This design was run with a modified .lib file in place of the original IHP SG13G2 PDK's. Gate delays, capacitances and power were changed (see the excerpt below), so these are not the results of the original IHP SG13G2. The PDK's .lef, .gds and wire RC files are unchanged.

## src/rtl/bru_pkg.sv

```systemverilog
// Shared definitions for the branch unit with history table: brOp encodings,
// clear-engine state type and the counter reset-value helper.
package bru_pkg;

  localparam logic [4:0] BR_NONE = 5'b00000;
  localparam logic [4:0] BR_EQ   = 5'b01000;
  localparam logic [4:0] BR_NE   = 5'b01001;
  localparam logic [4:0] BR_LT   = 5'b01100;
  localparam logic [4:0] BR_GE   = 5'b01101;
  localparam logic [4:0] BR_LTU  = 5'b01110;
  localparam logic [4:0] BR_GEU  = 5'b01111;
  localparam logic [4:0] BR_JUMP = 5'b10000;

  typedef enum logic {
    IDLE,
    CLEAR
  } bht_state_t;

  // Weakly not-taken: 2^(ctr_bits-1)-1, which is 0 for single-bit counters.
  function automatic int unsigned ctr_reset_val(input int unsigned ctr_bits);
    return (32'd1 << (ctr_bits - 1)) - 32'd1;
  endfunction

endpackage

```

## src/rtl/sat_counter.sv

```systemverilog
// Saturating up/down counter step: returns cur+1 on inc, cur-1 on dec,
// clamped to [0, 2^CTR_BITS-1]. Purely combinational.
module sat_counter #(
  parameter int unsigned CTR_BITS = 2
) (
  input  logic [CTR_BITS-1:0] cur,
  input  logic                inc,
  input  logic                dec,
  output logic [CTR_BITS-1:0] nxt
);

  always_comb begin
    nxt = cur;
    if (inc && (cur != '1)) begin
      nxt = cur + 1'b1;
    end else if (dec && (cur != '0)) begin
      nxt = cur - 1'b1;
    end
  end

endmodule

```

## src/rtl/bru_bht.sv

```systemverilog
// Branch resolve unit plus direct-mapped table of saturating counters with a
// sequenced clear engine. Optional counters enabled by BRU_BHT_STATS_EN.
module bru_bht
  import bru_pkg::*;
#(
  parameter int unsigned XLEN      = 32,
  parameter int unsigned BHT_DEPTH = 64,
  parameter int unsigned CTR_BITS  = 2
) (
  input  logic            clk,
  input  logic            rst_n,
  input  logic [XLEN-1:0] fetch_pc,
  output logic            pred_taken,
  input  logic            resolve_valid,
  input  logic [XLEN-1:0] resolve_pc,
  input  logic [XLEN-1:0] ru_rs1,
  input  logic [XLEN-1:0] ru_rs2,
  input  logic [4:0]      brOp,
  input  logic            pred_in,
  output logic            NextPCSrc,
  output logic            mispredict,
  input  logic            bht_clear,
  output logic            bht_busy
`ifdef BRU_BHT_STATS_EN
  ,
  output logic [31:0]     stat_branches,
  output logic [31:0]     stat_mispredicts
`endif
);

  localparam int unsigned IDX_W = $clog2(BHT_DEPTH);
  localparam logic [IDX_W-1:0] LAST_IDX = IDX_W'(BHT_DEPTH - 1);
  localparam logic [CTR_BITS-1:0] RST_VAL = CTR_BITS'(ctr_reset_val(CTR_BITS));

  logic [IDX_W-1:0]    fetch_idx;
  logic [IDX_W-1:0]    res_idx;
  logic                taken;
  logic                is_cond;
  logic                busy;
  logic                train_en;
  logic [CTR_BITS-1:0] sat_nxt;

  bht_state_t          state_q, state_d;
  logic [IDX_W-1:0]    ptr_q, ptr_d;
  logic [CTR_BITS-1:0] bht_q [BHT_DEPTH];
  logic [CTR_BITS-1:0] bht_d [BHT_DEPTH];

  assign fetch_idx = fetch_pc[IDX_W+1:2];
  assign res_idx   = resolve_pc[IDX_W+1:2];

  logic unused_pc_bits;
  assign unused_pc_bits = ^{fetch_pc[XLEN-1:IDX_W+2], fetch_pc[1:0],
                            resolve_pc[XLEN-1:IDX_W+2], resolve_pc[1:0]};

  always_comb begin
    taken   = 1'b0;
    is_cond = 1'b1;
    case (brOp)
      BR_EQ:   taken = (ru_rs1 == ru_rs2);
      BR_NE:   taken = (ru_rs1 != ru_rs2);
      BR_LT:   taken = ($signed(ru_rs1) <  $signed(ru_rs2));
      BR_GE:   taken = ($signed(ru_rs1) >= $signed(ru_rs2));
      BR_LTU:  taken = (ru_rs1 <  ru_rs2);
      BR_GEU:  taken = (ru_rs1 >= ru_rs2);
      default: begin
        is_cond = 1'b0;
        taken   = ((brOp & BR_JUMP) != '0);
      end
    endcase
  end

  assign NextPCSrc  = taken;
  assign mispredict = resolve_valid & is_cond & (taken != pred_in);

  assign busy       = (state_q == CLEAR);
  assign bht_busy   = busy;
  assign pred_taken = ~busy & bht_q[fetch_idx][CTR_BITS-1];
  assign train_en   = resolve_valid & is_cond & ~busy;

  always_comb begin
    state_d = state_q;
    ptr_d   = ptr_q;
    case (state_q)
      IDLE: begin
        if (bht_clear) begin
          state_d = CLEAR;
          ptr_d   = '0;
        end
      end
      CLEAR: begin
        ptr_d = ptr_q + 1'b1;
        if (ptr_q == LAST_IDX) begin
          state_d = IDLE;
          ptr_d   = '0;
        end
      end
      default: state_d = IDLE;
    endcase
  end

  sat_counter #(.CTR_BITS(CTR_BITS)) u_sat (
    .cur (bht_q[res_idx]),
    .inc (train_en & taken),
    .dec (train_en & ~taken),
    .nxt (sat_nxt)
  );

  // Single write port: the clear engine owns it while busy, training otherwise.
  always_comb begin
    bht_d = bht_q;
    if (busy) begin
      bht_d[ptr_q] = RST_VAL;
    end else if (train_en) begin
      bht_d[res_idx] = sat_nxt;
    end
  end

  always_ff @(posedge clk or negedge rst_n) begin
    if (!rst_n) begin
      state_q <= IDLE;
      ptr_q   <= '0;
      for (int unsigned i = 0; i < BHT_DEPTH; i++) begin
        bht_q[i] <= RST_VAL;
      end
    end else begin
      state_q <= state_d;
      ptr_q   <= ptr_d;
      bht_q   <= bht_d;
    end
  end

`ifdef BRU_BHT_STATS_EN
  logic [31:0] stat_br_q, stat_br_d;
  logic [31:0] stat_mp_q, stat_mp_d;

  always_comb begin
    stat_br_d = stat_br_q;
    stat_mp_d = stat_mp_q;
    if (train_en && (stat_br_q != '1)) begin
      stat_br_d = stat_br_q + 32'd1;
    end
    if (mispredict && (stat_mp_q != '1)) begin
      stat_mp_d = stat_mp_q + 32'd1;
    end
  end

  always_ff @(posedge clk or negedge rst_n) begin
    if (!rst_n) begin
      stat_br_q <= '0;
      stat_mp_q <= '0;
    end else begin
      stat_br_q <= stat_br_d;
      stat_mp_q <= stat_mp_d;
    end
  end

  assign stat_branches    = stat_br_q;
  assign stat_mispredicts = stat_mp_q;
`endif

endmodule

```

## config.mk

```make
export PLATFORM = ihp-sg13g2
export DESIGN_NAME = bru_bht
export DESIGN_NICKNAME = d
export VERILOG_FILES = /design/src/rtl/bru_pkg.sv /design/src/rtl/sat_counter.sv /design/src/rtl/bru_bht.sv
export SDC_FILE = /design/constraint.sdc
export NUM_CORES = 1
export LEC_CHECK = 0
export ABC_AREA = 1
export BUFFER_PORTS_ARGS = -buffer_cell sg13g2_buf_2
export CORE_AREA = 24 24 175 237
export DETAILED_ROUTE_END_ITERATION = 12
export DIE_AREA = 0 0 199 261
export GPL_ROUTABILITY_DRIVEN = 0
export LIB_FILES = /design/modified/sg13g2_stdcell_typ_1p20V_25C.lib
export MAX_ROUTING_LAYER = Metal4
export PLACE_DENSITY = 0.78
export SLEW_MARGIN = 20
export SYNTH_ARGS = -nofsm -noshare
export SYNTH_HDL_FRONTEND = slang
export SYNTH_HIERARCHICAL = 1
export SYNTH_SLANG_ARGS = --single-unit
```

## constraint.sdc

```tcl
create_clock -name clk -period 3.1 [get_ports clk]
set_clock_uncertainty 0.1 [all_clocks]
set_input_delay 0.465 -clock clk [delete_from_list [all_inputs] [get_ports clk]]
set_output_delay 0.465 -clock clk [all_outputs]
set_load 0.05 [all_outputs]
```

## ihp-sg13g2_excerpts/config.mk

```make
# From ihp-sg13g2/config.mk (excerpt)
# The design's config.mk overrides what is set with ?=.
export DONT_USE_CELLS += \
sg13g2_lgcp_1 \
sg13g2_sighold \
sg13g2_slgcp_1 \
sg13g2_dfrbp_2
export CORE_MARGIN ?= 17.5
export PLACE_DENSITY ?= 0.65
export MIN_ROUTING_LAYER    ?= Metal2
export MAX_ROUTING_LAYER    ?= Metal5
```

## ihp-sg13g2_excerpts/tech.lef

```lef
# From ihp-sg13g2/lef/sg13g2_tech.lef (excerpt)
LAYER Metal1
  TYPE ROUTING ;
  DIRECTION HORIZONTAL ;
  PITCH 0.42 ;
  WIDTH 0.16 ;
END Metal1
LAYER Metal2
  TYPE ROUTING ;
  DIRECTION VERTICAL ;
  PITCH 0.48 ;
  WIDTH 0.20 ;
END Metal2
LAYER Metal3
  TYPE ROUTING ;
  DIRECTION HORIZONTAL ;
  PITCH 0.42 ;
  WIDTH 0.20 ;
END Metal3
LAYER Metal4
  TYPE ROUTING ;
  DIRECTION VERTICAL ;
  PITCH 0.48 ;
  WIDTH 0.20 ;
END Metal4
LAYER Metal5
  TYPE ROUTING ;
  DIRECTION HORIZONTAL ;
  PITCH 0.42 ;
  WIDTH 0.20 ;
END Metal5
# From ihp-sg13g2/lef/sg13g2_stdcell.lef (excerpt)
SITE CoreSite
  CLASS CORE ;
  SIZE 0.48 BY 3.78 ;
END CoreSite
```

## ihp-sg13g2_excerpts/setRC.tcl

```tcl
# From ihp-sg13g2/setRC.tcl (excerpt)
# kohm/um and pF/um, for estimates until the routed wires are extracted.
set_layer_rc -layer Metal2 -resistance 2.53519E-03 -capacitance 1.69121E-04
set_layer_rc -layer Metal3 -resistance 1.54329E-03 -capacitance 1.82832E-04
set_layer_rc -layer Metal4 -resistance 6.31424E-04 -capacitance 1.66454E-04
set_layer_rc -layer Metal5 -resistance 6.84051E-04 -capacitance 8.57431E-05
set_wire_rc -signal -resistance 2.07259E-03 -capacitance 1.73072E-04
set_wire_rc -clock -resistance 2.48603E-03 -capacitance 1.44812E-04
```

## ihp-sg13g2_excerpts/modified/cells.lib

```liberty
/* modified .lib: these are not the original PDK's values */
/* Excerpt of the modified library that the flow read. It holds, for a selection of cell families,
   the type with the most instances after synthesis of run 1. Some cells of the worst setup path
   after layout of run 1 are included. Some of that path's arcs have their delay table, with only
   the index points near the path's slews and loads. Of an arc's conditions, only those that set its
   delay on the path are kept. Further tables are examples, with their first few index points only.
   Everything else is left out. */
/* /design/modified/sg13g2_stdcell_typ_1p20V_25C.lib (modified) */
library (sg13g2_stdcell_typ_1p20V_25C) {
  delay_model : table_lookup;
  capacitive_load_unit (1,pf);
  leakage_power_unit : "1pW";
  time_unit : "1ns";
  voltage_unit : "1V";
  input_threshold_pct_fall : 50;
  input_threshold_pct_rise : 50;
  nom_voltage : 1.2;
  output_threshold_pct_fall : 50;
  output_threshold_pct_rise : 50;
  slew_lower_threshold_pct_fall : 20;
  slew_lower_threshold_pct_rise : 20;
  slew_upper_threshold_pct_fall : 80;
  slew_upper_threshold_pct_rise : 80;
  power_lut_template (POWER_7x7ds1) {
    variable_1 : input_transition_time;
    variable_2 : total_output_net_capacitance;
  }
  lu_table_template (TIMING_DELAY_7x7ds1) {
    variable_1 : input_net_transition;
    variable_2 : total_output_net_capacitance;
  }
  power_lut_template (passive_POWER_7x1ds1) {
    variable_1 : input_transition_time;
  }
  cell (sg13g2_a21oi_1) {
    area : 9.072;
    cell_leakage_power : 187.742;
    pin (Y) {
      direction : "output";
      function : "!((A1*A2)+B1)";
      max_capacitance : 0.3;
    }
    pin (A1) {
      direction : "input";
      capacitance : 0.00253169;
      rise_capacitance : 0.00250817;
      fall_capacitance : 0.00255521;
    }
    pin (A2) {
      direction : "input";
      capacitance : 0.00256157;
      rise_capacitance : 0.00260049;
      fall_capacitance : 0.00252265;
    }
    pin (B1) {
      direction : "input";
      capacitance : 0.00241776;
      rise_capacitance : 0.00247699;
      fall_capacitance : 0.00235854;
    }
  }
  cell (sg13g2_a221oi_1) {
    area : 14.5152;
    pin (Y) {
      direction : "output";
      function : "!((A1*A2)+(B1*B2)+C1)";
      max_capacitance : 0.3;
      timing () {
        related_pin : "C1";
        timing_sense : negative_unate;
        timing_type : combinational;
        when : "(!A1 * !A2 * B1 * !B2)";
        cell_rise (TIMING_DELAY_7x7ds1) {
          index_1 ("0.0186, 0.0966");
          index_2 ("0.001, 0.0234, 0.039");
          values ( \
            "0.0638772, 0.239279, 0.358782", \
            "0.0936951, 0.273189, 0.393215" \
          );
        }
      }
    }
    pin (A1) {
      direction : "input";
      capacitance : 0.0024919;
      rise_capacitance : 0.00247065;
      fall_capacitance : 0.00251315;
    }
    pin (A2) {
      direction : "input";
      capacitance : 0.00252207;
      rise_capacitance : 0.00256264;
      fall_capacitance : 0.00248152;
    }
    pin (B1) {
      direction : "input";
      capacitance : 0.00245661;
      rise_capacitance : 0.00244962;
      fall_capacitance : 0.00246359;
    }
    pin (B2) {
      direction : "input";
      capacitance : 0.0025373;
      rise_capacitance : 0.00259161;
      fall_capacitance : 0.00248299;
    }
    pin (C1) {
      direction : "input";
      capacitance : 0.00239896;
      rise_capacitance : 0.00246403;
      fall_capacitance : 0.00233388;
    }
  }
  cell (sg13g2_and2_1) {
    area : 9.072;
    cell_leakage_power : 172.013;
    pin (X) {
      direction : "output";
      function : "(A*B)";
      max_capacitance : 0.3;
      timing () {
        related_pin : "A";
        timing_sense : positive_unate;
        timing_type : combinational;
        cell_rise (TIMING_DELAY_7x7ds1) {
          index_1 ("0.0186, 0.0966, 0.174");
          index_2 ("0.001, 0.0234, 0.039");
          values ( \
            "0.0742532, 0.151292, 0.200239", \
            "0.110306, 0.188434, 0.237297", \
            "0.133964, 0.213018, 0.262134" \
          );
        }
      }
    }
    pin (A) {
      direction : "input";
      capacitance : 0.00226288;
      rise_capacitance : 0.00226449;
      fall_capacitance : 0.00226126;
    }
    pin (B) {
      direction : "input";
      capacitance : 0.00225715;
      rise_capacitance : 0.00230465;
      fall_capacitance : 0.00220964;
    }
  }
  cell (sg13g2_buf_1) {
    area : 7.2576;
    cell_leakage_power : 196.364;
    pin (X) {
      direction : "output";
      function : "A";
      max_capacitance : 0.3;
      timing () {
        related_pin : "A";
        timing_sense : positive_unate;
        timing_type : combinational;
        cell_fall (TIMING_DELAY_7x7ds1) {
          index_1 ("0.174, 0.3294");
          index_2 ("0.001, 0.0234, 0.039, 0.0648");
          values ( \
            "0.0927705, 0.143848, 0.174699, 0.225381", \
            "0.116798, 0.171238, 0.202006, 0.252744" \
          );
        }
      }
    }
    pin (A) {
      direction : "input";
      capacitance : 0.00201442;
      rise_capacitance : 0.00204053;
      fall_capacitance : 0.0019883;
    }
  }
  cell (sg13g2_buf_2) {
    area : 9.072;
    pin (X) {
      direction : "output";
      function : "A";
      max_capacitance : 0.6;
      timing () {
        related_pin : "A";
        timing_sense : positive_unate;
        timing_type : combinational;
        cell_rise (TIMING_DELAY_7x7ds1) {
          index_1 ("0.0186, 0.0966");
          index_2 ("0.001, 0.0468");
          values ( \
            "0.0493401, 0.111058", \
            "0.0822874, 0.144956" \
          );
        }
      }
    }
    pin (A) {
      direction : "input";
      capacitance : 0.00233114;
      rise_capacitance : 0.00237007;
      fall_capacitance : 0.00229221;
    }
  }
  cell (sg13g2_buf_8) {
    area : 23.5872;
    pin (X) {
      direction : "output";
      function : "A";
      max_capacitance : 2.4;
      timing () {
        related_pin : "A";
        timing_sense : positive_unate;
        timing_type : combinational;
        cell_rise (TIMING_DELAY_7x7ds1) {
          index_1 ("0.0186, 0.0966");
          index_2 ("0.001, 0.1872");
          values ( \
            "0.049166, 0.113266", \
            "0.0824371, 0.147572" \
          );
        }
      }
    }
    pin (A) {
      direction : "input";
      capacitance : 0.00762354;
      rise_capacitance : 0.00775088;
      fall_capacitance : 0.00749622;
    }
  }
  cell (sg13g2_dfrbpq_1) {
    area : 48.9888;
    cell_leakage_power : 944.455;
    pin (Q) {
      direction : "output";
      function : "IQ";
      max_capacitance : 0.3;
      timing () {
        related_pin : "CLK";
        timing_sense : non_unate;
        timing_type : rising_edge;
        cell_rise (TIMING_DELAY_7x7ds1) {
          index_1 ("0.0186, 0.0966, 0.174");
          index_2 ("0.001, 0.0234");
          values ( \
            "0.143807, 0.203832", \
            "0.178372, 0.238926", \
            "0.201988, 0.26243" \
          );
        }
      }
    }
    pin (CLK) {
      direction : "input";
      capacitance : 0.00274198;
      rise_capacitance : 0.00293966;
      fall_capacitance : 0.00251136;
      internal_power () {
        rise_power (passive_POWER_7x1ds1) {
          index_1 ("0.0186, 0.0966, 0.174");
          values ( \
            "0.0141399, 0.0136454, 0.0136792" \
          );
        }
      }
    }
    pin (D) {
      direction : "input";
      capacitance : 0.00140542;
      rise_capacitance : 0.00139543;
      fall_capacitance : 0.00141542;
    }
    pin (RESET_B) {
      direction : "input";
      capacitance : 0.00503579;
      rise_capacitance : 0.00504562;
      fall_capacitance : 0.0050276;
    }
    ff (IQ,IQN) {
      clear : "RESET_B'";
      clocked_on : "CLK";
      next_state : "D";
    }
  }
  cell (sg13g2_inv_1) {
    area : 5.4432;
    cell_leakage_power : 113.406;
    pin (Y) {
      direction : "output";
      function : "!(A)";
      max_capacitance : 0.3;
    }
    pin (A) {
      direction : "input";
      capacitance : 0.00338359;
      rise_capacitance : 0.00344466;
      fall_capacitance : 0.00332254;
    }
  }
  cell (sg13g2_inv_4) {
    area : 10.8864;
    pin (Y) {
      direction : "output";
      function : "!(A)";
      max_capacitance : 1.2;
      timing () {
        related_pin : "A";
        timing_sense : negative_unate;
        timing_type : combinational;
        cell_rise (TIMING_DELAY_7x7ds1) {
          index_1 ("0.0186, 0.0966, 0.174");
          index_2 ("0.001, 0.0936");
          values ( \
            "0.0182139, 0.0920065", \
            "0.0338619, 0.138238", \
            "0.0413883, 0.174771" \
          );
        }
      }
    }
    pin (A) {
      direction : "input";
      capacitance : 0.0132409;
      rise_capacitance : 0.0134783;
      fall_capacitance : 0.0130034;
    }
  }
  cell (sg13g2_mux2_1) {
    area : 18.144;
    cell_leakage_power : 359.655;
    pin (X) {
      direction : "output";
      function : "(!S*A0)+(S*A1)";
      max_capacitance : 0.3;
      timing () {
        related_pin : "A0";
        timing_sense : positive_unate;
        timing_type : combinational;
        cell_rise (TIMING_DELAY_7x7ds1) {
          index_1 ("0.0186, 0.0966, 0.174");
          index_2 ("0.001, 0.0234");
          values ( \
            "0.111978, 0.212073", \
            "0.162314, 0.262881", \
            "0.196567, 0.2984" \
          );
        }
      }
    }
    pin (A0) {
      direction : "input";
      capacitance : 0.00258591;
      rise_capacitance : 0.0026254;
      fall_capacitance : 0.00254641;
    }
    pin (A1) {
      direction : "input";
      capacitance : 0.00268269;
      rise_capacitance : 0.00272202;
      fall_capacitance : 0.00264336;
    }
    pin (S) {
      direction : "input";
      capacitance : 0.00469679;
      rise_capacitance : 0.00473983;
      fall_capacitance : 0.00465375;
    }
  }
  cell (sg13g2_nand2_1) {
    area : 7.2576;
    cell_leakage_power : 116.181;
    pin (Y) {
      direction : "output";
      function : "!(A*B)";
      max_capacitance : 0.3;
      timing () {
        related_pin : "A";
        timing_sense : negative_unate;
        timing_type : combinational;
        cell_rise (TIMING_DELAY_7x7ds1) {
          index_1 ("0.0186, 0.0966, 0.174");
          index_2 ("0.001, 0.0234");
          values ( \
            "0.022718, 0.0868603", \
            "0.0437056, 0.129513", \
            "0.0541793, 0.163308" \
          );
        }
      }
      internal_power () {
        related_pin : "B";
        rise_power (POWER_7x7ds1) {
          index_1 ("0.0186, 0.0966");
          index_2 ("0.001, 0.0234, 0.039");
          values ( \
            "0.00184142, 0.0019807, 0.0019574", \
            "0.00169741, 0.0018522, 0.0018571" \
          );
        }
      }
    }
    pin (A) {
      direction : "input";
      capacitance : 0.00282821;
      rise_capacitance : 0.00286909;
      fall_capacitance : 0.00278734;
    }
    pin (B) {
      direction : "input";
      capacitance : 0.00291856;
      rise_capacitance : 0.00303411;
      fall_capacitance : 0.002803;
    }
  }
  cell (sg13g2_nor2_1) {
    area : 7.2576;
    cell_leakage_power : 100.337;
    pin (Y) {
      direction : "output";
      function : "!(A+B)";
      max_capacitance : 0.3;
      timing () {
        related_pin : "A";
        timing_sense : negative_unate;
        timing_type : combinational;
        cell_rise (TIMING_DELAY_7x7ds1) {
          index_1 ("0.0186, 0.0966");
          index_2 ("0.001, 0.0234");
          values ( \
            "0.0453037, 0.18675", \
            "0.0708594, 0.220363" \
          );
        }
      }
    }
    pin (A) {
      direction : "input";
      capacitance : 0.003588;
      rise_capacitance : 0.00355437;
      fall_capacitance : 0.00362163;
    }
    pin (B) {
      direction : "input";
      capacitance : 0.00344449;
      rise_capacitance : 0.00353147;
      fall_capacitance : 0.0033575;
    }
  }
  cell (sg13g2_o21ai_1) {
    area : 9.072;
    cell_leakage_power : 173.497;
    pin (Y) {
      direction : "output";
      function : "!((A1+A2)*B1)";
      max_capacitance : 0.3;
      timing () {
        related_pin : "A2";
        timing_sense : negative_unate;
        timing_type : combinational;
        cell_fall (TIMING_DELAY_7x7ds1) {
          index_1 ("0.0186, 0.0966");
          index_2 ("0.001, 0.0234");
          values ( \
            "0.0479733, 0.163081", \
            "0.07633, 0.205864" \
          );
        }
      }
      internal_power () {
        related_pin : "B1";
        rise_power (POWER_7x7ds1) {
          index_1 ("0.0186, 0.0966");
          index_2 ("0.001, 0.0234, 0.039");
          values ( \
            "0.0025029, 0.00326191, 0.00325064", \
            "0.00227624, 0.00291308, 0.00297067" \
          );
        }
      }
    }
    pin (A1) {
      direction : "input";
      capacitance : 0.00404586;
      rise_capacitance : 0.00415702;
      fall_capacitance : 0.0039347;
    }
    pin (A2) {
      direction : "input";
      capacitance : 0.00400872;
      rise_capacitance : 0.00423305;
      fall_capacitance : 0.00378439;
    }
    pin (B1) {
      direction : "input";
      capacitance : 0.00385156;
      rise_capacitance : 0.00395954;
      fall_capacitance : 0.00374357;
    }
  }
  cell (sg13g2_or3_1) {
    area : 12.7008;
    cell_leakage_power : 132.896;
    pin (X) {
      direction : "output";
      function : "(A+B+C)";
      max_capacitance : 0.3;
      timing () {
        related_pin : "A";
        timing_sense : positive_unate;
        timing_type : combinational;
        cell_rise (TIMING_DELAY_7x7ds1) {
          index_1 ("0.0186, 0.0966, 0.174");
          index_2 ("0.001, 0.0234");
          values ( \
            "0.0735943, 0.150705", \
            "0.120204, 0.197764", \
            "0.151892, 0.230697" \
          );
        }
      }
    }
    pin (A) {
      direction : "input";
      capacitance : 0.00264611;
      rise_capacitance : 0.00265691;
      fall_capacitance : 0.00263533;
    }
    pin (B) {
      direction : "input";
      capacitance : 0.00257818;
      rise_capacitance : 0.00261567;
      fall_capacitance : 0.0025407;
    }
    pin (C) {
      direction : "input";
      capacitance : 0.00245114;
      rise_capacitance : 0.00254938;
      fall_capacitance : 0.00235292;
    }
  }
  cell (sg13g2_xor2_1) {
    area : 14.5152;
    cell_leakage_power : 347.456;
    pin (X) {
      direction : "output";
      function : "(A^B)";
      max_capacitance : 0.3;
      timing () {
        related_pin : "A";
        timing_sense : non_unate;
        timing_type : combinational;
        cell_rise (TIMING_DELAY_7x7ds1) {
          index_1 ("0.0186, 0.0966, 0.174");
          index_2 ("0.001, 0.0234, 0.039");
          values ( \
            "0.0599007, 0.19448, 0.286654", \
            "0.0890864, 0.228242, 0.320716", \
            "0.106947, 0.256663, 0.34991" \
          );
        }
      }
    }
    pin (A) {
      direction : "input";
      capacitance : 0.0064347;
      rise_capacitance : 0.00651129;
      fall_capacitance : 0.00635811;
    }
    pin (B) {
      direction : "input";
      capacitance : 0.00575188;
      rise_capacitance : 0.00584278;
      fall_capacitance : 0.00566098;
    }
  }
}
```

# results with the modified .lib
* Word-level counts from Yosys, hierarchy flattened
Cells that the tools add are included.
Operators by class: reduce and logical (&&, ||, !) cells 7, magnitude comparators 9, equal/unequal tests 12, multiplexer cells 23, add/sub/neg operators 3, bitwise logic cells 14
Operators by type and width (count):
- $mux 128 | 2
- $bwmux 128 | 1
- $and 64x64->64 | 1
- $ge 32x32->1 | 2
- $lt 32x32->1 | 2
- $not 64->64 | 1
- $or 64x64->64 | 1
- $eq 32x32->1 | 1
- $ne 32x32->1 | 1
- $eq 5x4->1 const B | 6
- $bmux 2 s6 | 2
- $demux 2 s6 | 2
- $ge 7x7->1 const B | 3
- $not 6->7 | 3
- $mux 2 | 8
- $lt 7x1->1 const B | 2
- $mux 6 | 2
- $pmux 6 s2 | 1
- $add 6x1->6 const B | 1
- $and 1x1->1 | 6
- $eq 6x6->1 const B | 1
- $pmux 1 s6 | 1
- $reduce_or 6->1 | 1
- $logic_and 1x1->1 | 4
- 8 further kinds | 13
Word-level totals: output and inout port bits 4, register bits after elaboration 135, logic and storage cells 134, input bits 138

* Logic depth before layout (Yosys ltp)
Gate-level depths: netlist of run 1.
word-level depth 12, mapped depth 29

* Hierarchy
Netlist of run 1, hierarchy kept.
By module, submodules not included:
- bru_bht | area each 16974.3 um^2, instances 1, cells an instance 1368
- sat_counter | area each 130.6 um^2, instances 1, cells an instance 15

* Worst setup path before layout of run 1
OpenSTA, ideal clock, no wires.
path kind input-to-reg, start input ru_rs2[20], end register bht_q[45] (netlist bit), required time 2.884 ns, stages 22, slack 0.090 ns, arrival time 2.794 ns, library setup time 0.116 ns, cells stage by stage nor2b_1 > inv_2 > nand2_1 > nor3_1 > nand2_2 > nor3_1 > nor2b_2 > nand3_1 > nand3_1 > nand2b_2 > a21oi_2 > nand3_1 > nor2_1 > nand2_1 > nand2_1 > nand2_1 > nand2_1 > buf_1 > inv_1 > buf_1 > nand3_1 > o21ai_1
On the way: word-level cells in the longest chain between the ends 10
RTL lines:
- start, declared | line bru_bht.sv:17 | input logic [XLEN-1:0] ru_rs2,
- $ge 32x32->1, or another cell as far along | line bru_bht.sv:64 | BR_GEU: taken = (ru_rs1 >= ru_rs2);
- $pmux 1 s6 (*) | line bru_bht.sv:58 | case (brOp)
- named net NextPCSrc | line bru_bht.sv:20 | output logic NextPCSrc,
- $not 1->1 | line bru_bht.sv:104 | .dec (train_en & ~taken),
- $and 1x1->1 | line bru_bht.sv:104
- $logic_and 1x1->1 | line sat_counter.sv:16 | end else if (dec && (cur != '0)) begin
- $mux 2 | line sat_counter.sv:16
- $mux 2 (*) | line sat_counter.sv:14 | if (inc && (cur != '1)) begin
- named net sat_nxt[1] | line bru_bht.sv:41 | logic [CTR_BITS-1:0] sat_nxt;
- $bwmux 128 (*) | line bru_bht.sv:114 | bht_d[res_idx] = sat_nxt;
- $mux 128 (*) | line bru_bht.sv:113 | end else if (train_en) begin
- $mux 128 (*) | line bru_bht.sv:111 | if (busy) begin
- end signal, assigned | line bru_bht.sv:128 | bht_q <= bht_d;
- end, declared | line bru_bht.sv:45 | logic [CTR_BITS-1:0] bht_q [BHT_DEPTH];
Mark *: on every way through the listed nets, which the timed path passes. The rest lies on a longest branch. The select of a mux whose other input is x is not followed. A chain may end at the register's enable or synchronous reset.

* Worst setup path after layout of run 1
start input resolve_pc[2], end register bht_q[79] (netlist bit)
On the way: word-level cells in the longest chain between the ends 11
RTL lines:
- start, declared | line bru_bht.sv:15 | input logic [XLEN-1:0] resolve_pc,
- $not 6->7 (not written as such) (*) | line bru_bht.sv:102 | .cur (bht_q[res_idx]),
- $bmux 2 s6 (*) | line bru_bht.sv:102
- $mux 2 (not written as such) (*) (2 in series) | line bru_bht.sv:102
- branches (longest 3 deep; another with $sub 2x1->2)
- $mux 2 (*) | line sat_counter.sv:14
- named net sat_nxt[1] | line bru_bht.sv:41
- $bwmux 128 (*) | line bru_bht.sv:114
- $mux 128 (*) | line bru_bht.sv:113
- $mux 128 (*) | line bru_bht.sv:111
Mark *: on every way through the listed nets, which the timed path passes. The select of a mux whose other input is x is not followed.

* The excerpt's cells in the synthesized netlist of run 1
Instances and area:
- inv_1 | count 207, area 1126.7 um^2
- nand2_1 | count 188, area 1364.4 um^2
- o21ai_1 | count 173, area 1569.5 um^2
- dfrbpq_1 | count 135, area 6613.5 um^2
- a21oi_1 | count 103, area 934.4 um^2
- nor2_1 | count 85, area 616.9 um^2
- buf_1 | count 64, area 464.5 um^2
- a221oi_1 | count 19, area 275.8 um^2
- buf_2 | count 11, area 99.8 um^2
- inv_4 | count 6, area 65.3 um^2
- and2_1 | count 4, area 36.3 um^2
- buf_8 | count 2, area 47.2 um^2
- xor2_1 | count 2, area 29.0 um^2
- mux2_1 | count 1, area 18.1 um^2
- or3_1 | count 1, area 12.7 um^2
- types not in the excerpt (18) | count 382, area 3830.8 um^2
- all cells | count 1383, area 17104.9 um^2

* Cell delays on the worst setup path of the routed design of run 1
With extracted wires. A load is pins plus wire; the timer also models wire resistance, so a delay can differ from the table's value at that load.
Launch: path kind input-to-reg, arrival at the input port 0.4650 ns
Arc by arc:
- buf_2 | timing arc A->X, edges rise->rise, wire delay to the input 0.0001 ns, slew at the input 0.0001 ns, output load 0.0262 pF, arc delay 0.0752 ns, output arrival 0.5403 ns
- inv_1 | timing arc A->Y, edges rise->fall, wire delay to the input 0.0001 ns, slew at the input 0.0548 ns, output load 0.0190 pF, arc delay 0.0879 ns, output arrival 0.6283 ns
- nand2_1 | timing arc B->Y, edges fall->rise, wire delay to the input 0.0001 ns, slew at the input 0.0774 ns, output load 0.0556 pF, arc delay 0.2125 ns, output arrival 0.8409 ns
- buf_1 | timing arc A->X, edges rise->rise, wire delay to the input 0.0004 ns, slew at the input 0.2341 ns, output load 0.0216 pF, arc delay 0.1560 ns, output arrival 0.9974 ns
- o21ai_1 | timing arc A2->Y, edges rise->fall, wire delay to the input 0.0003 ns, slew at the input 0.0857 ns, output load 0.0032 pF, arc delay 0.0848 ns, output arrival 1.0825 ns
- a221oi_1 | timing arc C1->Y, edges fall->rise, wire delay to the input 0.0000 ns, slew at the input 0.0514 ns, output load 0.0097 pF, arc delay 0.1454 ns, output arrival 1.2279 ns
- nand4_1 | timing arc A->Y, edges rise->fall, wire delay to the input 0.0002 ns, slew at the input 0.1950 ns, output load 0.0120 pF, arc delay 0.2064 ns, output arrival 1.4345 ns
- a221oi_1 | timing arc A2->Y, edges fall->rise, wire delay to the input 0.0002 ns, slew at the input 0.1811 ns, output load 0.0053 pF, arc delay 0.2209 ns, output arrival 1.6556 ns
- nand4_1 | timing arc A->Y, edges rise->fall, wire delay to the input 0.0000 ns, slew at the input 0.1461 ns, output load 0.0174 pF, arc delay 0.2382 ns, output arrival 1.8939 ns
- buf_1 | timing arc A->X, edges fall->fall, wire delay to the input 0.0005 ns, slew at the input 0.2352 ns, output load 0.0293 pF, arc delay 0.1658 ns, output arrival 2.0602 ns
- inv_4 | timing arc A->Y, edges fall->rise, wire delay to the input 0.0008 ns, slew at the input 0.0867 ns, output load 0.0100 pF, arc delay 0.0417 ns, output arrival 2.1026 ns
- nand2_1 | timing arc B->Y, edges rise->fall, wire delay to the input 0.0001 ns, slew at the input 0.0322 ns, output load 0.0040 pF, arc delay 0.0523 ns, output arrival 2.1550 ns
- nand2_1 | timing arc A->Y, edges fall->rise, wire delay to the input 0.0000 ns, slew at the input 0.0368 ns, output load 0.0034 pF, arc delay 0.0349 ns, output arrival 2.1900 ns
- nand2_1 | timing arc A->Y, edges rise->fall, wire delay to the input 0.0000 ns, slew at the input 0.0350 ns, output load 0.0089 pF, arc delay 0.0693 ns, output arrival 2.2593 ns
- nand2_1 | timing arc B->Y, edges fall->rise, wire delay to the input 0.0001 ns, slew at the input 0.0625 ns, output load 0.0169 pF, arc delay 0.0931 ns, output arrival 2.3525 ns
- buf_8 | timing arc A->X, edges rise->rise, wire delay to the input 0.0002 ns, slew at the input 0.0938 ns, output load 0.0639 pF, arc delay 0.1023 ns, output arrival 2.4551 ns
- buf_1 | timing arc A->X, edges rise->rise, wire delay to the input 0.0022 ns, slew at the input 0.0407 ns, output load 0.0668 pF, arc delay 0.2153 ns, output arrival 2.6726 ns
- o21ai_1 | timing arc A1->Y, edges rise->fall, wire delay to the input 0.0022 ns, slew at the input 0.2427 ns, output load 0.0080 pF, arc delay 0.1704 ns, output arrival 2.8452 ns
At the end point: arrival time 2.8453 ns, required time 3.1700 ns, slack 0.3247 ns

# results with the modified .lib
==> flow_summary.ini, run 1 <==
[setup_path]
critPathKind = primary input to flip-flop
r2r-end = bht_q[79]
crit_arrival_ns = 2.85
rr_startpoint = bht_q[77]
r2r_slack_ns = 0.79
cp-end-kind = flip-flop
crit_fanout = 8
reg2regPathDepth = 16
crit_slowest_cell = nand4_1
cp_common_cell = nand2_1
start_kind = primary input
crit_chain = buf_2 -> inv_1 -> nand2_1 -> buf_1 -> o21ai_1 -> a221oi_1 -> nand4_1 -> a221oi_1 -> nand4_1 -> buf_1 -> inv_4 -> nand2_1 -> nand2_1 -> nand2_1 -> nand2_1 -> buf_8 -> buf_1 -> o21ai_1
timing.critical_path.required_ns = 3.17
worst_path_largest_cell_delay_ns = 0.24

[floorplan]
start_util_pct = 54.6
die_w_um = 199
die_y_um = 261
floorplan.tapcells = 0
coreArea_um2 = 31300
rows = 55
die_area_um2 = 51900
ioPinCount = 142

[drt]
ant_nets = 0
first_iter_violations = 1151
dr.pass1.iters = 5
avgViaCountPerCell = 7.05
vias = 11300
routed_wl_um = 48400
wl_per_cell_um = 30.3
drc = 0

[placement]
hpwl_um = 37700
placed_cell_area_um2 = 18500
port_buffers = 89

[clock_network]
clk_path_buf_depth = 3
numClockSinks = 135
postCtsSetupRepairBufs = 0
holdBufCountCts = 0
cts_buffers = 49
cts_tree = done
cts_resized = 0
path_clk_slew_ns = 0.02
h-tree-depth = 5
insertion_delay_ns = 0.31
clock-root-buffer = buf_8

[yosys]
synth_area_leaders = dfrbpq_1, o21ai_1, nand2_1, nand3_1, inv_1
ys_seq_area_share_pct = 38.7
synthDistinctLibCells = 33
synth_fp_nets = 1521
netlist_area_um2 = 17100
avgSynthCellArea_um2 = 12.4
syn_inst = 1383
yosysTopAreaCell = dfrbpq_1
synth_top_area_share_pct = 38.7
ys_warn_count = 4
ys_seq_elements = 135

[pwr]
finalPower_uw = 7060
power.net_switching_uw = 1490
internal_power_uw = 5570
p_per_area_nw_per_um2 = 351
p_comb_share_pct = 15.7
swShare_pct = 21.1
ir_drop_v = 0.00803
p_leak_uw = 1.19
clock_power_share_pct = 35.0
seq_power_share_pct = 49.4

[outcome]
violations = fanout limit
status = finished, violations left

[layout]
drive_gt1_share_pct = 14.2
final_common_cell = inv_1
fin_nets = 1734
final_core_util_pct = 64.2
final_cell_mix = inv_1, nand2_1, o21ai_1
fin_area_um2 = 20100
syn_to_final_growth_pct = 17.5
fillerInstances = 1702
diodes = 0

[global_routing]
gr-usage-metal3_pct = 17.4
grt_use_total_pct = 17.0
top_usage_layer = Metal2
grt_pass1_wl_um = 72700
antenna_found_initial = 0
grtUsagemetal4_pct = 2.47
use_metal2_pct = 31.1
grt-ovfl-total = 0
grt_pass1_vias = 10400
grt_max_degree = 17

[worst_hold_path]
hold_path_class = flip-flop to flip-flop
hold_path_end = bht_q[32]
hold_path_depth = 2
hold_path_startpoint = bht_q[32]

[sta]
drv_fanout = 1
fin_tns_setup_ns = 0
relSlewSlack_pct = 75.5
min_period_ns = 2.78
worst-slew-pin-transition_ns = 0.615
final.period_utilization_pct = 89.5
rsz0062_at_grt = false
finalHoldViolCount = 0
slew_violations = 0
fmaxAchievable_mhz = 360
setup_violations = 0

[job]
drv_cap = 0
[synthesized netlist by cell type (all sizes together)]
library cell  number
nor3              39
o21ai            173
nand2b            43
a221oi            19
nand3            132
nand4             13
xor2               2
and2               4
nor4               2
dfrbpq           135
a22oi             81
nor2b             15
inv              222
mux2               1
or2                1
nand3b             6
nand2            206
buf               77
nor2              92
or3                1
a21oi            104
a21o              15
[sequential cells by signal, indices dropped and copies added (netlist names)]
| name | count |
|---|---|
| bht_q | 128 |
| ptr_q | 6 |
| bht_busy | 1 |
[how the worst max path moves through the flow]
| stage | from | end | slack, ns | cells after the start |
|---|---|---|---|---|
| 3_3_place_gp | resolve_pc[2] | bht_q[79] | 0.14 | 18 |
| 2_1_floorplan | ru_rs2[20] | bht_q[45] | 0.09 | 22 |
| 3_5_place_dp | ru_rs2[20] | bht_q[94] | 0.08 | 25 |
| 6_report | resolve_pc[2] | bht_q[79] | 0.32 | 18 |
| 5_1_grt | ru_rs2[20] | bht_q[74] | 0.1 | 25 |
| 4_1_cts | ru_rs2[20] | bht_q[94] | 0.38 | 25 |
[stage by stage]
stage / hold slack (ns) / std cells / setup slack, ns
6_report: 0.183 / 1601 / 0.325
5_1_grt: 0.203 / 1601 / 0.0984
4_1_cts: 0.181 / 1601 / 0.379
3_5_place_dp: 0.175 / 1545 / 0.0753
3_3_place_gp: 0.171 / 1545 / 0.141
2_1_floorplan: 0.158 / 1383 / 0.0896
[routing by layer]
layer,wire (um),up-vias
Metal1,-,5195
Metal2,21700,5155
Metal3,19500,945
Metal4,7230,0
Metal5,0,-
[kinds of logic (layout without fill, tap and decap cells)]
kind of cell              after synthesis  in the layout  share of synthesized area (%)
muxes                                   1              1                          0.106
DFF                                   135            135                           38.7
buffers and inverters                 299            517                           11.0
AOI/OAI and AO/OA                     392            392                           22.6
xor gates and xnor gates                2              2                          0.170
and+or+nand+nor                       554            554                           27.5
[power by group through the flow]
| stage | clock network, uW | logic, uW | registers (uW) |
|---|---|---|---|
| 2_1_floorplan | 0 | 726 | 3440 |
| 3_3_place_gp | 0 | 1040 | 3490 |
| 3_5_place_dp | 0 | 1060 | 3500 |
| 4_1_cts | 2450 | 1080 | 3480 |
| 5_1_grt | 2540 | 1210 | 3500 |
| 6_report | 2470 | 1100 | 3480 |
[cell type report]
| cell class | count | area [um2] | area share (%) |
|---|---|---|---|
| Inverter | 222 | 1270 | 6.31 |
| Clock buffer | 56 | 1610 | 7.99 |
| Multi-Input combinational cell | 949 | 8610 | 42.8 |
| Timing Repair Buffer | 239 | 2000 | 9.97 |
| Sequential cell | 135 | 6610 | 32.9 |
[worst max-delay path, delay by kind of cell]
family	cells	cell delay, ns
AOI/OAI and AO/OA	4	0.62
and+or+nand+nor	7	0.90
buffers and inverters	7	0.86
(Power assumes the default switching activity.)
==> run 2, diff against run 1 <==
--- a/config.mk
+++ b/config.mk
@@ -7,15 +7,14 @@
 export LEC_CHECK = 0
 export ABC_AREA = 1
 export BUFFER_PORTS_ARGS = -buffer_cell sg13g2_buf_2
-export CORE_AREA = 24 24 175 237
+export CORE_AREA = 24 24 198 270
 export DETAILED_ROUTE_END_ITERATION = 12
-export DIE_AREA = 0 0 199 261
+export DIE_AREA = 0 0 222 294
 export GPL_ROUTABILITY_DRIVEN = 0
 export LIB_FILES = /design/modified/sg13g2_stdcell_typ_1p20V_25C.lib
 export MAX_ROUTING_LAYER = Metal4
-export PLACE_DENSITY = 0.78
+export PLACE_DENSITY = 0.76
 export SLEW_MARGIN = 20
 export SYNTH_ARGS = -nofsm -noshare
 export SYNTH_HDL_FRONTEND = slang
-export SYNTH_HIERARCHICAL = 1
 export SYNTH_SLANG_ARGS = --single-unit
# results with the modified .lib
==> flow_summary.ini, run 2 <==
[outcome]
status = finished, violations left
violations = fanout limit

[placement]
hpwl_um = 45000
dp_cells = 2069
port_buffers = 89
dp_slack_ns = 0.103

[drt]
ant_nets = 0
wl_metal4_um = 7550
routed_wl_um = 57700
wl_metal2_um = 26700
dr.pass1.iters = 5
dr_wl_metal3_um = 23400
drc = 0
wl_per_cell_um = 27.1
avgViaCountPerCell = 6.56
vias = 13900
first_iter_violations = 1286

[layout]
final-seq-area_um2 = 6610
top_register = bht_q
multiInputGateArea_um2 = 13400
drive_gt1_share_pct = 20.4
final_cells = 2125
final_cell_mix = nor2_1, a21oi_1, nand2_1
syn_to_final_growth_pct = 8.48
diodes = 0
final_common_cell = nor2_1
largest_reg_flops = 128
fillerInstances = 2393
fin_nets = 2258

[pwr]
power.net_switching_uw = 3050
p_leak_uw = 1.73
p_comb_share_pct = 29.5
finalPower_uw = 10600
seq_power_share_pct = 47.2
p_per_area_nw_per_um2 = 426
internal_power_uw = 7580
clock_power_share_pct = 23.3
ir_drop_v = 0.00940
swShare_pct = 28.7

[clock_network]
clock-root-buffer = buf_8
numClockSinks = 135
path_clk_slew_ns = 0.02
cts_tree = done
cts_resized = 0
h-tree-depth = 5
clk_path_buf_depth = 3
postCtsSetupRepairBufs = 0
cts_buffers = 49
insertion_delay_ns = 0.31
holdBufCountCts = 0

[global_routing]
grt_use_total_pct = 16.2
grt-ovfl-total = 0
antenna_found_initial = 0
grt_max_degree = 17
grt_pass1_vias = 13000
grt_pass1_wl_um = 88200

[floorplan]
die_y_um = 294
rows = 64
coreArea_um2 = 42000
die_area_um2 = 65300
ioPinCount = 142
start_util_pct = 54.7
die_w_um = 222
floorplan.tapcells = 0

[setup_path]
start_kind = primary input
crit_arrival_ns = 2.87
r2r-end = bht_q[28]
timing.critical_path.required_ns = 3.19
r2r_slack_ns = 0.99
setup.worst_path.start = resolve_pc[2]
crit_fanout = 8
crit_slowest_cell = nand3_1
cp-end-kind = flip-flop
cp_common_cell = nand3_1
reg2regPathDepth = 14
crit_chain = buf_2 -> nand3_1 -> inv_2 -> nand2_1 -> o21ai_1 -> a221oi_1 -> a21oi_1 -> nor2_1 -> nand4_1 -> nand2_1 -> nand3_1 -> buf_1 -> buf_1 -> nand3_1 -> a21oi_1
critPathCapture = bht_q[69]
worst_path_largest_cell_delay_ns = 0.57
critPathKind = primary input to flip-flop
rr_startpoint = bht_q[17]

[yosys]
yosysTopAreaCell = dfrbpq_1
ys_warn_count = 1
synth_fp_nets = 2068
avgSynthCellArea_um2 = 11.9
ys.flop_type = dfrbpq_1
syn_inst = 1930
synth_top_cells_by_count = nor2_1, a21oi_1, nand2_1
synth_area_leaders = dfrbpq_1, nand2_2, a21oi_1, nor2_1, nand2_1
synthMostInstantiatedCell = nor2_1
ys_seq_elements = 135
synthDistinctLibCells = 32
netlist_area_um2 = 23000
synth_top_area_share_pct = 28.8
ys_seq_area_share_pct = 28.8

[job]
drv_cap = 0

[sta]
fin_tns_setup_ns = 0
final.period_utilization_pct = 89.8
worst-slew-pin-transition_ns = 0.694
layout_setup_ws_ns = 0.317
rsz0062_at_grt = false
fmaxAchievable_mhz = 359
finalHoldViolCount = 0
setup_violations = 0
min_period_ns = 2.78
relSlewSlack_pct = 72.3
drv_fanout = 1
slew_violations = 0

[worst_hold_path]
hold_path_class = flip-flop to flip-flop
[run 2: cell types whose count changed after synthesis, sizes merged, moves of 6 or more]
cell	delta
inv	-39
nor4	+6
a21o	-11
dlygate4sd2	+9
nand2	+182
and2	+46
o21ai	-104
a21oi	+148
nor2	+169
a22oi	-70
nand2b	+36
buf	+49
nor3	+103
nor2b	+32
[run 2: critical path, delay by kind of cell]
family | cells | cell delay, ns
AND/OR/NAND/NOR | 7 | 1.18
buffers and inverters | 4 | 0.87
AO/OA/AOI/OAI | 4 | 0.35
[run 2: power groups by stage]
stage / clock network (uW) / registers (uW) / logic, uW
floorplan: 0 / 4790 / 2600
global placement: 0 / 5010 / 2970
detailed placement: 0 / 5030 / 3070
CTS: 2470 / 5010 / 3090
global route: 2560 / 5090 / 3470
finish: 2470 / 5020 / 3140
[run 2: cell type report]
class                           count  share of cell area (%)
Multi-Input combinational cell   1477                    53.8
Sequential cell                   135                    26.5
Clock buffer                       56                    6.44
Timing Repair Buffer              274                    9.13
Inverter                          183                    4.12
[run 2: how the worst min path moves through the flow]
stage               startpoint    endpoint  slack, ns  cells after the start
floorplan            bht_q[24]   bht_q[24]       0.17                      2
global placement    bht_q[118]  bht_q[118]       0.18                      2
detailed placement  bht_q[102]  bht_q[102]       0.19                      2
CTS                  bht_q[22]   bht_q[22]       0.19                      2
global route         bht_q[74]   bht_q[74]       0.21                      2
finish               bht_q[22]   bht_q[22]       0.19                      2
[run 2: per-layer routing]
layer / part of all wire (%) / track usage [%] / vias up
Metal1: - / - / 6761
Metal2: 46 / 30.1 / 6285
Metal3: 41 / 16.5 / 885
Metal4: 13 / 1.99 / 0
Metal5: 0 / - / -
[run 2: cell families after synthesis]
family	synth area share [%]
AO/OA/AOI/OAI	15.4
buffers and inverters	12.9
flip-flops	28.8
AND/OR/NAND/NOR	42.9
[run 2: metrics by stage]
| step | hold slack [ns] | instance area (um2) | util [%] |
|---|---|---|---|
| floorplan | 0.165 | 23000 | - |
| global placement | 0.180 | 23300 | 55.5 |
| detailed placement | 0.187 | 23300 | 55.5 |
| CTS | 0.191 | 24900 | 59.3 |
| global route | 0.205 | 24900 | 59.3 |
| finish | 0.190 | 24900 | 59.3 |
==> run 3, diff against run 2 <==
--- a/config.mk
+++ b/config.mk
@@ -5,15 +5,14 @@
 export SDC_FILE = /design/constraint.sdc
 export NUM_CORES = 1
 export LEC_CHECK = 0
-export ABC_AREA = 1
 export BUFFER_PORTS_ARGS = -buffer_cell sg13g2_buf_2
-export CORE_AREA = 24 24 198 270
+export CORE_AREA = 24 24 184 250
 export DETAILED_ROUTE_END_ITERATION = 12
-export DIE_AREA = 0 0 222 294
+export DIE_AREA = 0 0 208 274
 export GPL_ROUTABILITY_DRIVEN = 0
 export LIB_FILES = /design/modified/sg13g2_stdcell_typ_1p20V_25C.lib
 export MAX_ROUTING_LAYER = Metal4
-export PLACE_DENSITY = 0.76
+export PLACE_DENSITY = 0.77
 export SLEW_MARGIN = 20
 export SYNTH_ARGS = -nofsm -noshare
 export SYNTH_HDL_FRONTEND = slang
# results with the modified .lib
==> flow_summary.ini, run 3 <==
[clock_network]
holdBufCountCts = 0
clock-root-buffer = buf_8
cts_buffers = 49
cts_tree = done
path_clk_slew_ns = 0.02
insertion_delay_ns = 0.31
numClockSinks = 135
h-tree-depth = 5
clk_path_buf_depth = 3

[setup_path]
r2r_slack_ns = 0.80
worst_path_largest_cell_delay_ns = 0.29
rr_startpoint = bht_q[101]
critPathCapture = mispredict
crit_fanout = 8
crit_family = simple AND/OR/NAND/NOR gates
reg2regPathDepth = 12
crit_slowest_cell = and4_1
crit_arrival_ns = 2.36
cp_num_buf_inv = 3
timing.critical_path.required_ns = 2.53
cp.depth = 13
cp_common_cell = buf_2
r2r-end = bht_q[124]
cp-end-kind = output port
setup.worst_path.start = ru_rs2[13]
critPathKind = primary input to output port
crit_chain = buf_2 -> xor2_1 -> nor4_2 -> nand4_1 -> nor3_2 -> o21ai_1 -> a21o_1 -> a221oi_1 -> and4_1 -> inv_8 -> xnor2_1 -> nor2_1 -> buf_2
start_kind = primary input

[drt]
highest_layer = Metal4
dr_wl_metal3_um = 21300
ant_nets = 0
routed_wl_um = 53200
wl_per_cell_um = 34.0
dr.pass1.iters = 5
wl_metal2_um = 23800
vias = 11600
first_iter_violations = 1262
drc = 0
wl_metal4_um = 8110
avgViaCountPerCell = 7.42

[placement]
port_buffers = 89
placed_cell_area_um2 = 20300
hpwl_um = 41500

[pwr]
ir_drop_v = 0.0267
p_leak_uw = 1.43
p_per_area_nw_per_um2 = 307

[floorplan]
rows = 59
coreArea_um2 = 35600
ioPinCount = 142
die_w_um = 208
die_y_um = 274
floorplan.tapcells = 0
start_util_pct = 54.1
die_area_um2 = 57000

[sta]
min_period_ns = 2.92
finalHoldViolCount = 0
fmaxAchievable_mhz = 342
fin_tns_setup_ns = 0
worst-slew-pin-transition_ns = 0.580
final.period_utilization_pct = 94.3
rsz0062_at_grt = false
drv_fanout = 1
relSlewSlack_pct = 76.9
slew_violations = 0
setup_violations = 0

[global_routing]
antenna_found_initial = 0
grt_max_degree = 17
grt_use_total_pct = 16.7
grt_pass1_vias = 10800
grt_pass1_wl_um = 78600
grt-ovfl-total = 0

[yosys]
ys_seq_area_share_pct = 34.3
synth_area_leaders = dfrbpq_1, o21ai_1, nand2_1, mux4_1, nand3_1
avgSynthCellArea_um2 = 14.0
syn_inst = 1374
ys_seq_elements = 135
synth_top_cells_by_count = nand2_1, o21ai_1, dfrbpq_1
synth_top_area_share_pct = 34.3
yosysTopAreaCell = dfrbpq_1
ys.flop_type = dfrbpq_1
synthMostInstantiatedCell = nand2_1
netlist_area_um2 = 19300
synth_fp_nets = 1512
synthDistinctLibCells = 38
ys_warn_count = 1

[job]
drv_cap = 0

[worst_hold_path]
hold_path_class = flip-flop to flip-flop

[layout]
top_register = bht_q
final-seq-area_um2 = 6610
syn_to_final_growth_pct = 13.4
fin_area_um2 = 21900
fillerInstances = 1867
fin_nets = 1695
diodes = 0
final_cell_mix = nand2_1, o21ai_1, dfrbpq_1
drive_gt1_share_pct = 12.2
final_common_cell = nand2_1
multiInputGateArea_um2 = 11200
largest_reg_flops = 128

[outcome]
status = finished, violations left
violations = fanout limit
==> run 3: through the flow <==
stage / util [%] / power, uW / setup slack [ns] / instances / hold slack (ns)
floorplan: - / 3880 / 0.310 / 1374 / 0.165
global placement: 56.9 / 4230 / 0.234 / 1506 / 0.182
detailed placement: 56.9 / 4240 / 0.163 / 1506 / 0.190
CTS: 61.4 / 6690 / 0.151 / 1562 / 0.197
global route: 61.4 / 6890 / 0.0108 / 1562 / 0.211
finish: 61.4 / 6730 / 0.177 / 1562 / 0.196
==> run 3: worst min path at each step <==
stage | from | slack (ns) | end | cells after the start
floorplan | bht_q[97] | 0.17 | bht_q[97] | 2
global placement | bht_q[55] | 0.18 | bht_q[55] | 2
detailed placement | bht_q[40] | 0.19 | bht_q[40] | 2
CTS | bht_q[47] | 0.20 | bht_q[47] | 2
global route | bht_q[80] | 0.21 | bht_q[80] | 2
finish | bht_q[104] | 0.20 | bht_q[104] | 2
==> run 3: worst register-to-register path: stages, from the launching register on <==
cell and delay [ns]:
dfrbpq_1 0.19, mux2_1 0.20, a22oi_1 0.10, a21o_1 0.13, a21oi_1 0.07, or3_1 0.23, or4_1 0.35, a21o_1 0.16
and2_1 0.09, a21o_1 0.17, buf_2 0.12, buf_8 0.09, o21ai_1 0.15
==> run 3: logic make-up (layout without fill, tap and decap cells) <==
group | count (synthesis) | in the layout | share of synthesized area, %
compound gates | 325 | 325 | 17.1
xor+xnor | 27 | 27 | 2.03
buf+inv | 172 | 360 | 7.87
flops | 135 | 135 | 34.3
mux | 66 | 66 | 9.83
simple gates | 649 | 649 | 28.8
==> run 3: layer usage <==
| metal | vias to the layer above | global-route usage, % |
|---|---|---|
| Metal5 | - | - |
| Metal4 | 0 | 3.06 |
| Metal3 | 944 | 16.9 |
| Metal2 | 5299 | 29.9 |
| Metal1 | 5347 | - |
==> run 3: where the power goes <==
part | switching [uW] | internal [uW]
logic | 674 | 354
clock network | 642 | 1830
registers | 61.0 | 3160
==> run 3: final cells by class <==
cell class | instances | share of cell area, %
Clock buffer | 56 | 7.34
Sequential cell | 135 | 30.2
Timing Repair Buffer | 258 | 10.2
Multi-Input combinational cell | 1067 | 51.0
Inverter | 46 | 1.20
==> run 3: what timing repair did <==
item	CTS	global route
gates resized for setup	0	1
endpoints found under the setup margin	0	1
setup buffers	0	0
